===== src/rtl/uart_rx_fifo.sv =====
// uart_rx_fifo: UART receiver (8N1, or 8E1 when UART_RX_PARITY_EN is defined)
// feeding a first-word-fall-through receive FIFO with a valid/ready pop side.
// The serial input is double-synchronized; every bit is sampled at mid-bit.
// Optional feature macro: UART_RX_PARITY_EN (adds an even-parity bit check).
module uart_rx_fifo #(
  parameter int CLK_DIV    = 16,
  parameter int FIFO_DEPTH = 4
) (
  input  logic                          clk,
  input  logic                          rst_n,
  input  logic                          uart_rx,
  output logic [7:0]                    rx_data,
  output logic                          rx_valid,
  input  logic                          rx_ready,
  output logic [$clog2(FIFO_DEPTH):0]   rx_count,
  output logic                          frame_err,
  output logic                          overrun,
  output logic                          parity_err
);

  localparam int CW = $clog2(CLK_DIV);
  localparam int AW = $clog2(FIFO_DEPTH);
  localparam logic [CW-1:0] MID_CNT  = CW'(CLK_DIV / 2 - 1);
  localparam logic [CW-1:0] END_CNT  = CW'(CLK_DIV - 1);
  localparam logic [AW:0]   FULL_CNT = (AW + 1)'(FIFO_DEPTH);

`ifdef UART_RX_PARITY_EN
  typedef enum logic [2:0] {
    ST_IDLE      = 3'd0,
    ST_START     = 3'd1,
    ST_DATA      = 3'd2,
    ST_PARITY    = 3'd3,
    ST_STOP      = 3'd4,
    ST_WAIT_IDLE = 3'd5
  } state_t;
`else
  typedef enum logic [2:0] {
    ST_IDLE      = 3'd0,
    ST_START     = 3'd1,
    ST_DATA      = 3'd2,
    ST_STOP      = 3'd4,
    ST_WAIT_IDLE = 3'd5
  } state_t;
`endif

  // Even parity bit for a data byte: makes the total count of ones even.
  function automatic logic even_parity(input logic [7:0] d);
    return ^d;
  endfunction

  logic [1:0]    sync_r;
  logic          rx_s;
  state_t        state_r, state_nxt;
  logic [CW-1:0] cnt_r, cnt_nxt;
  logic [2:0]    bit_r, bit_nxt;
  logic [7:0]    shift_r, shift_nxt;
  logic          commit_r, commit_nxt;
  logic          frame_err_r, frame_err_nxt;
`ifdef UART_RX_PARITY_EN
  logic          par_ok_r, par_ok_nxt;
  logic          parity_err_r, parity_err_nxt;
`endif

  logic [7:0]    mem_r [FIFO_DEPTH];
  logic [AW:0]   wr_ptr_r, rd_ptr_r;
  logic          overrun_r;
  logic          full_s, pop_s, push_s;

  assign rx_s = sync_r[1];

  // Two-flop synchronizer for the asynchronous serial line, preset to idle-high.
  always_ff @(posedge clk) begin
    if (!rst_n) begin
      sync_r <= 2'b11;
    end else begin
      sync_r <= {sync_r[0], uart_rx};
    end
  end

  // Receiver next-state logic: bit timing, shifting, framing and parity decisions.
  always_comb begin
    state_nxt      = state_r;
    cnt_nxt        = cnt_r;
    bit_nxt        = bit_r;
    shift_nxt      = shift_r;
    commit_nxt     = 1'b0;
    frame_err_nxt  = 1'b0;
`ifdef UART_RX_PARITY_EN
    par_ok_nxt     = par_ok_r;
    parity_err_nxt = 1'b0;
`endif
    case (state_r)
      ST_IDLE: begin
        if (!rx_s) begin
          state_nxt = ST_START;
          cnt_nxt   = '0;
          bit_nxt   = 3'd0;
        end else begin
          state_nxt = ST_IDLE;
        end
      end
      ST_START: begin
        if (cnt_r == MID_CNT) begin
          cnt_nxt = '0;
          // A start bit that is high again at mid-bit was only a glitch.
          if (rx_s) begin
            state_nxt = ST_IDLE;
          end else begin
            state_nxt = ST_DATA;
          end
        end else begin
          cnt_nxt = cnt_r + CW'(1);
        end
      end
      ST_DATA: begin
        if (cnt_r == END_CNT) begin
          cnt_nxt   = '0;
          shift_nxt = {rx_s, shift_r[7:1]};
          bit_nxt   = bit_r + 3'd1;
          if (bit_r == 3'd7) begin
`ifdef UART_RX_PARITY_EN
            state_nxt = ST_PARITY;
`else
            state_nxt = ST_STOP;
`endif
          end else begin
            state_nxt = ST_DATA;
          end
        end else begin
          cnt_nxt = cnt_r + CW'(1);
        end
      end
`ifdef UART_RX_PARITY_EN
      ST_PARITY: begin
        if (cnt_r == END_CNT) begin
          cnt_nxt    = '0;
          par_ok_nxt = (rx_s == even_parity(shift_r));
          state_nxt  = ST_STOP;
        end else begin
          cnt_nxt = cnt_r + CW'(1);
        end
      end
`endif
      ST_STOP: begin
        if (cnt_r == END_CNT) begin
          cnt_nxt = '0;
`ifdef UART_RX_PARITY_EN
          parity_err_nxt = !par_ok_r;
`endif
          // Leaving at mid-stop lets the next start edge be caught without loss.
          if (rx_s) begin
            state_nxt = ST_IDLE;
`ifdef UART_RX_PARITY_EN
            commit_nxt = par_ok_r;
`else
            commit_nxt = 1'b1;
`endif
          end else begin
            frame_err_nxt = 1'b1;
            state_nxt     = ST_WAIT_IDLE;
          end
        end else begin
          cnt_nxt = cnt_r + CW'(1);
        end
      end
      ST_WAIT_IDLE: begin
        // Break condition: ignore the line until it returns high.
        if (rx_s) begin
          state_nxt = ST_IDLE;
        end else begin
          state_nxt = ST_WAIT_IDLE;
        end
      end
      default: begin
        state_nxt = ST_IDLE;
        cnt_nxt   = '0;
        bit_nxt   = 3'd0;
      end
    endcase
  end

  // Receiver state register; reset discards any partially received byte.
  always_ff @(posedge clk) begin
    if (!rst_n) begin
      state_r      <= ST_IDLE;
      cnt_r        <= '0;
      bit_r        <= 3'd0;
      shift_r      <= 8'h00;
      commit_r     <= 1'b0;
      frame_err_r  <= 1'b0;
`ifdef UART_RX_PARITY_EN
      par_ok_r     <= 1'b1;
      parity_err_r <= 1'b0;
`endif
    end else begin
      state_r      <= state_nxt;
      cnt_r        <= cnt_nxt;
      bit_r        <= bit_nxt;
      shift_r      <= shift_nxt;
      commit_r     <= commit_nxt;
      frame_err_r  <= frame_err_nxt;
`ifdef UART_RX_PARITY_EN
      par_ok_r     <= par_ok_nxt;
      parity_err_r <= parity_err_nxt;
`endif
    end
  end

  assign rx_count = wr_ptr_r - rd_ptr_r;
  assign full_s   = (rx_count == FULL_CNT);
  assign rx_valid = (rx_count != '0);
  assign pop_s    = rx_valid & rx_ready;
  // A pop in the same cycle frees the slot, so a full FIFO can still accept.
  assign push_s   = commit_r & (~full_s | pop_s);
  assign rx_data  = mem_r[rd_ptr_r[AW-1:0]];

  // FIFO storage and pointers; overrun flags a committed byte that had no room.
  always_ff @(posedge clk) begin
    if (!rst_n) begin
      for (int i = 0; i < FIFO_DEPTH; i++) begin
        mem_r[i] <= 8'h00;
      end
      wr_ptr_r  <= '0;
      rd_ptr_r  <= '0;
      overrun_r <= 1'b0;
    end else begin
      if (push_s) begin
        mem_r[wr_ptr_r[AW-1:0]] <= shift_r;
        wr_ptr_r                <= wr_ptr_r + (AW + 1)'(1);
      end
      if (pop_s) begin
        rd_ptr_r <= rd_ptr_r + (AW + 1)'(1);
      end
      overrun_r <= commit_r & full_s & ~pop_s;
    end
  end

  assign frame_err = frame_err_r;
  assign overrun   = overrun_r;
`ifdef UART_RX_PARITY_EN
  assign parity_err = parity_err_r;
`else
  assign parity_err = 1'b0;
`endif

endmodule


===== config.mk =====
export PLATFORM = asap7
export DESIGN_NAME = uart_rx_fifo
export DESIGN_NICKNAME = d
export VERILOG_FILES = /design/src/rtl/uart_rx_fifo.sv
export SDC_FILE = /design/constraint.sdc
export NUM_CORES = 1
export LEC_CHECK = 0
export ABC_AREA = 1
export BUFFER_PORTS_ARGS = -buffer_cell BUFx2_ASAP7_75t_R
export CAP_MARGIN = 40
export CORE_ASPECT_RATIO = 1.4
export CORE_MARGIN = 2.5
export CORE_UTILIZATION = 40
export CORNER = WC
export DETAILED_ROUTE_END_ITERATION = 16
export GPL_TIMING_DRIVEN = 0
export PLACE_DENSITY_LB_ADDON = 0.08
export SLEW_MARGIN = 20
export SYNTH_ARGS = -nofsm -noshare
export SYNTH_HDL_FRONTEND = slang
export SYNTH_SLANG_ARGS = --single-unit

===== constraint.sdc =====
# times in ps, capacitances in fF
create_clock -name clk -period 680 [get_ports clk]
set_input_delay 102 -clock clk [delete_from_list [all_inputs] [get_ports clk]]
set_output_delay 102 -clock clk [all_outputs]
set_load 1 [all_outputs]

==> out/metrics.cfg, run 1 <==
[finish]
diodes=0
layout-drive-gt1-share=0.192
area_growth_pct=11.5
design_area_um2=53.9
layout.nets=403
n_fill_cell=620

[floorplanning]
start_util=0.412
rows=47
die_w_um=14.3
die_y_um=18.0
die_area_um2=257
coreArea_um2=117
ioPinCount=19

[pwr]
leakage_nw=666
p_total_mw=0.258
power.density_mw_per_mm2=4800
peakVddDrop_uv=1250

[logic_synthesis]
synth-simple-area-share=0.272
synth_xor_area_frac=0.0272
yosys.area_share.adder=0.00422
synth_top_flop_cell=DFFHQNx1
synth-warning-count=1
yosys-top-cells-area=DFFHQNx1 (38%), NAND2x1 (9.1%), AO21x1 (8.5%)
syn_area_per_cell_um2=0.131
yosysTopAreaCellShare=0.380
synth_comb_area_leader=simple AND/OR/NAND/NOR gates
syn_inst=369
yosysUniqueCellTypes=31
synth_largest_area_cell=DFFHQNx1
synth-async-reset-ratio=0
yosysSeqAreaShare=0.380
syn_area_um2=48.3
synth_seq_cells=63
synth_common_cells=DFFHQNx1 (63), NAND2x1 (50), AO21x1 (47), INVx1 (44), OAI21x1 (33)
synth_most_common_cell=DFFHQNx1
syn-num-nets=374
synth_compound_area_frac=0.236

[placement]
gp_congestion=0.515
placed_area_um2=52.4
port_buffers=16
dp_hpwl_um=670

[sta]
finalSetupViolCount=0
slew_headroom=0.475
slew_viol_final=0
hold_violations=0
clock_skew_ps=5.05
setup_tns_ps=0
period_minus_slack_ps=618
timing.final.crit_share=0.909
rsz0062_at_grt=false
worstMarginPinSlew_ps=168
max_freq_mhz=1620

[global_route]
grt_usage=0.0429
grt_pass1_wl_mm=1.43
first_global_vias=2944
grt-ovfl-total=0
grt_max_degree=11

[worst_setup_path]
max_stage_delay_ps=118
crit_chain=BUFx6f > INVx1 > NOR2x1 > FAx1 > BUFx2 > BUFx2 > NOR3x2 > AOI21x1 > AOI21x1 > NAND2x1 > NAND2x1
reg2regPathDepth=11
start_kind=flop
crit_slowest_cell=FAx1
cpLargestDelayFamily=buffers and inverters
cp_data_arrival_time_ps=685
critical_path_depth=11
worst-path-buf-inv=4
crit_type=reg2reg
cp-end-kind=flop
worstPathRequired_ps=747
cp_max_fo=8

[drt]
drc_errors=0
firstDrtPassIters=2
vias_per_cell=5.85
drtIter0Drc=39
wire_per_inst_um=1.74
postRouteAntennaNets=0
via_count=2900
drt_wl_total_um=863

[clock_network]
ctsHoldBuffers=0
cts_tree=done
cts_setup_buffers=0
cts_max_path_buffers=2
clkLatencyLatePin_ps=89
cts.clk_slew.worst_paths_ps=30
cts_resized=0
clockRootBuffer=BUFx4
numCtsBuffers=9
htree_levels=3
clkSinkCount=63

[hold_path]
worst_hold_path_type=in2reg
min_path_cells=2

[outcome]
status=completed

[run]
drv_cap=0

sequential cells by signal (all words and copies together), names as in the netlist, named ones only:
register,count
sync_r,2
rd_ptr_r,3
commit_r,1
mem_r,32
frame_err,1
overrun,1
bit_r,3
state_r,3
shift_r,8
wr_ptr_r,3
cnt_r,4
report_power, final:
part / switching (mW) / internal (mW)
logic: 0.0552 / 0.0462
clock network: 0.0289 / 0.0281
registers: 0.00496 / 0.0942
final timing paths:
kind | slack, ps | end | start
setup / recovery | 62 | mem_r[3][3] | wr_ptr_r[0]
hold / removal | 48 | sync_r[0] | uart_rx
setup reg to reg | 62 | mem_r[3][3] | wr_ptr_r[0]
hold reg to reg | 65 | sync_r[1] | sync_r[0]
final cells by class:
class	instances	area, um^2	share of cell area
flip-flops and latches	63	18.4	0.341
multi-input cells	242	26.0	0.483
plain buffers	16	1.78	0.0330
clock buffers	15	1.49	0.0276
tie cells	1	0.0437	0.000812
well taps	94	2.74	0.0509
inverters	47	2.10	0.0390
repair buffers	18	1.31	0.0244
stage by stage:
step / instances / utilization / hold slack [ps] / worst slack [ps]
2_1_floorplan: 369 / - / 67.4 / 29.7
3_3_place_gp: 479 / 0.446 / 67.6 / 1.12
3_5_place_dp: 481 / 0.447 / 68.4 / 60.3
4_1_cts: 496 / 0.460 / 45.9 / 57.1
5_1_grt: 496 / 0.460 / 40.3 / 34.5
6_report: 496 / 0.460 / 47.6 / 62.0
layout by cell type, fill, tap and decap left out, types with 2 or more instances in the layout:
master	count
AO21x1	47
NAND2x1	50
AND5x1	2
AND2x2	7
DFFHQNx1	63
XOR2x2	6
BUFx6f	3
NAND3x1	25
BUFx12f	2
INVx2	3
AND3x1	7
OAI21x1	33
AOI211x1	2
OA21x2	6
NOR2x2	2
NOR2x1	25
OR3x1	2
INVx1	44
BUFx4	9
AOI21x1	19
BUFx4f	3
BUFx2	31
cells by family (layout without fill, tap and decap cells):
logic type | Yosys count | after routing
DFF | 63 | 63
buffers and inverters | 63 | 96
xor gates and xnor gates | 8 | 8
other | 1 | 1
adders and majority gates | 1 | 1
and+or+nand+nor | 124 | 124
AOI/OAI and AO/OA | 109 | 109
per-layer routing:
layer | part of all wire | up-vias | routed length, um | GRT usage
M1 | - | 1251 | - | -
M2 | 0.39 | 1574 | 340 | 0.0837
M3 | 0.53 | 55 | 456 | 0.0921
M4 | 0.056 | 20 | 48 | 0.0175
M5 | 0.021 | 0 | 18 | 0.0138
M6 | 0 | 0 | 0 | 0
M7 | 0 | - | 0 | 0
Note: power is estimated with default switching activity, not from simulation.
==> run 2: changes to the inputs <==
CTS_CLUSTER_DIAMETER = 5   (was default)
clock period = 520 ps   (was 680 ps; I/O delays follow)
==> out/metrics.cfg, run 2 (synthesized netlist as in run 1, its figures left out) <==
[outcome]
status=completed  ; unchanged

[placement]
dp_hpwl_um=702  ; was 670 um
place_ws_ps=-12.8  ; was 60.3 ps
gp_congestion=0.527  ; was 0.515
port_buffers=16  ; unchanged

[clock_network]
cts_tree=done  ; unchanged
numCtsBuffers=9  ; unchanged
cts.clk_slew.worst_paths_ps=32  ; was 30 ps
clkLatencyLatePin_ps=90  ; was 89 ps
ctsHoldBuffers=0  ; unchanged
clockRootBuffer=BUFx4  ; unchanged
htree_levels=3  ; unchanged
clkSinkCount=63  ; unchanged
cts_max_path_buffers=2  ; unchanged

[worst_setup_path]
cp_data_arrival_time_ps=442  ; was 685 ps
crit_slowest_cell=DFFHQNx1  ; was FAx1
crit_chain=BUFx6f > INVx6 > NOR2x2 > FAx1 > XOR2x2 > XOR2x2 > NAND2x2 > BUFx3  ; was BUFx6f > INVx1 > NOR2x1 > FAx1 > BUFx2 > BUFx2 > NOR3x2 > AOI21x1 > AOI21x1 > NAND2x1 > NAND2x1
path_common_cell=XOR2x2
cp_max_fo=3  ; was 8
cp-end-kind=output pin  ; was flop
start_kind=flop  ; unchanged
max_stage_delay_ps=83  ; was 118 ps
worstPathRequired_ps=442  ; was 747 ps
crit_type=reg2out  ; was reg2reg

[finish]
layout-drive-gt1-share=0.249  ; was 0.192
layout.nets=417  ; was 403
largestRegisters=mem_r x32, shift_r x8, cnt_r x4  ; unchanged
diodes=0  ; unchanged
largest_register=mem_r  ; unchanged
largest_reg_flops=32  ; unchanged
final_cell_mix=DFFHQNx1 (62), NAND2x1 (49), AO21x1 (47)  ; was DFFHQNx1 (63), NAND2x1 (50), AO21x1 (47)
fin_util=0.481  ; was 0.460
layout_commonest_cell=DFFHQNx1  ; unchanged
n_fill_cell=639  ; was 620
area_growth_pct=16.7  ; was 11.5%

[sta]
setup_tns_ps=0  ; unchanged
hold_violations=0  ; unchanged
rsz0062_at_grt=true  ; was false
timing.final.crit_share=0.999
slew_viol_final=0  ; unchanged
worstMarginPinSlew_ps=174  ; was 168 ps
slew_headroom=0.458  ; was 0.475
holdWs_ps=22.5  ; was 47.6 ps
finalSetupViolCount=0  ; unchanged
setup_ws_ps=0.476  ; was 62.0 ps
period_minus_slack_ps=520
max_freq_mhz=1920
clock_skew_ps=6.31  ; was 5.05 ps

[hold_path]
worst_hold_path_type=in2reg  ; unchanged

[floorplanning]
rows=47  ; unchanged
start_util=0.412  ; unchanged
die_w_um=14.3  ; unchanged
ioPinCount=19  ; unchanged
die_y_um=18.0  ; unchanged
die_area_um2=257  ; unchanged
coreArea_um2=117  ; unchanged

[drt]
drt_wl_total_um=903  ; was 863 um
vias_per_cell=5.76  ; was 5.85
wire_per_inst_um=1.77  ; was 1.74 um
drc_errors=0  ; unchanged
firstDrtPassIters=3  ; was 2
postRouteAntennaNets=0  ; unchanged
via_count=2945  ; was 2900
drtIter0Drc=62  ; was 39

[global_route]
grt-ovfl-total=0  ; unchanged
grt_max_degree=11  ; unchanged
grt_pass1_wl_mm=1.44  ; was 1.43 mm
grt_usage=0.0439  ; was 0.0429
first_global_vias=2861  ; was 2944

[pwr]
peakVddDrop_uv=1840  ; was 1250 uV
power.density_mw_per_mm2=6320  ; was 4800 mW/mm^2
leakage_nw=719  ; was 666 nW

[run]
drv_cap=0  ; unchanged

run 2: changes by cell type in the layout (fill, tap and decap cells not counted), sizes merged:
cell	delta
INV	+2
BUF	+13
run 2: repair_timing:
action | CTS | global route
pin swaps | 7 | 9
gates resized for setup | 4 | 4
setup buffers | 6 | 8
setup endpoints to repair | 34 | 32
cloned | 0 | 0
run 2: power breakdown:
group / internal [mW] / switching, mW / leakage, nW / total [mW]
combinational: 0.0684 / 0.0772 / 532 / 0.146
sequential: 0.123 / 0.00595 / 161 / 0.129
clock: 0.0401 / 0.0403 / 26.9 / 0.0805
run 2: worst paths after layout:
| kind | startpoint | endpoint | slack (ps) | depth (start not counted) |
|---|---|---|---|---|
| max reg2reg | wr_ptr_r[0] | mem_r[1][4] | 12 | 11 |
| max | wr_ptr_r[0] | rx_valid | 0.5 | 8 |
| min | uart_rx | sync_r[0] | 23 | 2 |
| min reg2reg | sync_r[0] | sync_r[1] | 69 | 1 |
run 2: layout make-up:
| class | count | area [um^2] | area share |
|---|---|---|---|
| buffer | 16 | 1.78 | 0.0315 |
| clock buffer | 14 | 1.50 | 0.0266 |
| clock inverter | 2 | 0.146 | 0.00259 |
| inverter | 47 | 2.22 | 0.0393 |
| multi-input combinational | 242 | 26.8 | 0.475 |
| sequential | 63 | 18.4 | 0.326 |
| tap | 94 | 2.74 | 0.0486 |
| tie | 1 | 0.0437 | 0.000776 |
| timing repair buffer | 32 | 2.78 | 0.0494 |
run 2: routing by layer:
layer  up-vias  GRT usage  wire, um
M7           -          0         0
M3          62     0.0997       500
M5           0     0.0149        22
M4          20     0.0144        39
M2        1584     0.0817       341
M6           0          0         0
M1        1279          -         -
run 2: worst max-delay path: cells and delay by family, from the launching register on:
family	cells	cell delay, ps
fa+ha+maj	1	38
xor+xnor	2	114
buf+inv	3	78
flops	1	83
simple gates	2	36
run 2: through the flow:
stage / power, mW / cell area (um^2) / cells
global route: 0.371 / 56.4 / 511
detailed placement: 0.273 / 53.2 / 481
global placement: 0.271 / 53.1 / 479
floorplan: 0.243 / 49.2 / 369
finish: 0.356 / 56.4 / 511
CTS: 0.356 / 55.6 / 503
==> run 3: changes to the inputs <==
BUFFER_PORTS_ARGS = default   (was -buffer_cell BUFx2_ASAP7_75t_R)
DONT_BUFFER_PORTS = 1   (was default)
==> out/metrics.cfg, run 3 (synthesized netlist as in run 1, its figures left out) <==
[outcome]
status=completed  ; unchanged

[clock_network]
clkSinkCount=63  ; unchanged
numCtsBuffers=9  ; unchanged
cts_tree=done  ; unchanged
cts.clk_slew.worst_paths_ps=30  ; was 32 ps
clkLatencyLatePin_ps=92  ; was 90 ps
htree_levels=3  ; unchanged
cts_max_path_buffers=2  ; unchanged
clockRootBuffer=BUFx4  ; unchanged

[sta]
slew_headroom=0.484  ; was 0.458
worstMarginPinSlew_ps=165  ; was 174 ps
hold_violations=0  ; unchanged
holdWs_ps=6.11  ; was 22.5 ps
timing.final.crit_share=0.977  ; was 0.999
clock_skew_ps=6.16  ; was 6.31 ps
finalSetupViolCount=0  ; unchanged
max_freq_mhz=1970  ; was 1920 MHz
slew_viol_final=0  ; unchanged
rsz0062_at_grt=true  ; unchanged
setup_tns_ps=0  ; unchanged
period_minus_slack_ps=508  ; was 520 ps

[global_route]
grt_use_m2=0.0844  ; was 0.0817
grt_usage=0.0443  ; was 0.0439
grt-busiest-layer=M3  ; unchanged
grt_max_degree=11  ; unchanged
first_global_vias=2836  ; was 2861
gr-usage-m4=0.0143  ; was 0.0144
grt_pass1_wl_mm=1.43  ; was 1.44 mm
use_m3=0.0989  ; was 0.0997
grt-ovfl-total=0  ; unchanged

[finish]
stdcell_count=493  ; was 511
largestRegisters=mem_r x32, shift_r x8, cnt_r x4  ; unchanged
seqCellArea_um2=18.4  ; unchanged
layout.nets=399  ; was 417
largest_reg_flops=32  ; unchanged
final_cell_mix=DFFHQNx1 (62), NAND2x1 (49), AO21x1 (47)  ; unchanged
multi_input_area_um2=26.8  ; about the same
layout-drive-gt1-share=0.213  ; was 0.249
diodes=0  ; unchanged
n_fill_cell=615  ; was 639
largest_register=mem_r  ; unchanged
area_growth_pct=14.1  ; was 16.7%
layout_commonest_cell=DFFHQNx1  ; unchanged
design_area_um2=55.1  ; was 56.4 um^2

[drt]
drc_errors=0  ; unchanged
vias_per_cell=5.86  ; was 5.76
wire_per_inst_um=1.83  ; was 1.77 um
via_count=2888  ; was 2945
postRouteAntennaNets=0  ; unchanged
drt_wl_total_um=900  ; was 903 um
firstDrtPassIters=3  ; unchanged
drtIter0Drc=43  ; was 62

[worst_setup_path]
cp-end-kind=output pin  ; unchanged
crit_type=reg2out  ; unchanged
worstPathRequired_ps=442  ; about the same
cp_max_fo=3  ; unchanged
startpoint=wr_ptr_r[0]  ; unchanged
start_kind=flop  ; unchanged
r2r_start=wr_ptr_r[0]  ; unchanged
cp_data_arrival_time_ps=430  ; was 442 ps

[floorplanning]
die_y_um=18.0  ; unchanged
die_w_um=14.3  ; unchanged
ioPinCount=19  ; unchanged
die_area_um2=257  ; unchanged
rows=47  ; unchanged
coreArea_um2=117  ; unchanged
start_util=0.412  ; unchanged

[placement]
gp_congestion=0.515  ; was 0.527
dp_cells=466  ; was 481
port_buffers=0  ; was 16
placed_area_um2=52.1  ; was 53.2 um^2
dp_hpwl_um=692  ; was 702 um

[pwr]
peakVddDrop_uv=1380  ; was 1840 uV
power.density_mw_per_mm2=6300  ; was 6320 mW/mm^2
p_total_mw=0.347  ; was 0.356 mW
leakage_nw=690  ; was 719 nW

[hold_path]
worst_hold_path_type=in2reg  ; unchanged
holdCritStartpoint=rx_ready  ; was uart_rx

[run]
drv_cap=0  ; unchanged

-- run 3: cell count changes in the layout (fill, tap and decap cells not counted), sizes merged --
cell / before / now
BUF: 62 / 45
INV: 49 / 48
-- run 3: worst paths after layout --
check	end	cells after the start	slack, ps
setup / recovery	rx_valid	8	12
hold / removal	overrun	2	6
setup reg to reg	mem_r[0][0]	11	25
hold reg to reg	sync_r[1]	1	70
-- run 3: timing repair --
| item | CTS | global route |
|---|---|---|
| setup buffers | 4 | 6 |
| endpoints found under the hold margin | 1 | 0 |
| hold buffers | 1 | 0 |
| resized for setup | 4 | 2 |
| setup endpoints to repair | 27 | 25 |
| pin swaps | 3 | 3 |
-- run 3: critical path, stage by stage, from the launching register on --
cell      delay (ps)
DFFHQNx1          84
BUFx6f            36
INVx5             11
NOR2x2            14
FAx1              78
BUFx3             48
BUFx6f            28
NOR2x2            17
NAND2x2           22
-- run 3: power breakdown --
part / switching [mW] / total [mW] / internal [mW]
Sequential: 0.00716 / 0.131 / 0.123
Clock: 0.0409 / 0.0880 / 0.0470
Combinational: 0.0724 / 0.129 / 0.0556
Total: 0.121 / 0.347 / 0.226
-- run 3: layout make-up --
| type | count | share of cell area |
|---|---|---|
| Multi-Input combinational cell | 242 | 0.486 |
| Sequential cell | 63 | 0.334 |
| Tap cell | 94 | 0.0497 |
| Inverter | 47 | 0.0399 |
| Buffer | 16 | 0.0323 |
| Clock buffer | 15 | 0.0317 |
| Timing Repair Buffer | 14 | 0.0243 |
| Clock inverter | 1 | 0.00132 |
| Tie cell | 1 | 0.000794 |
-- run 3: layer usage --
layer | part of all wire | up-vias | routed length [um]
M1 | - | 1240 | -
M2 | 0.37 | 1565 | 336
M3 | 0.55 | 61 | 497
M4 | 0.044 | 22 | 40
M5 | 0.029 | 0 | 26
M6 | 0 | 0 | 0
M7 | 0 | - | 0
-- run 3: stage by stage --
step	setup WS (ps)	util
global placement	-164	0.443
global route	-9.38	0.470
CTS	5.70	0.465
floorplan	-103	-
finish	12.2	0.470
detailed placement	-21.2	0.445
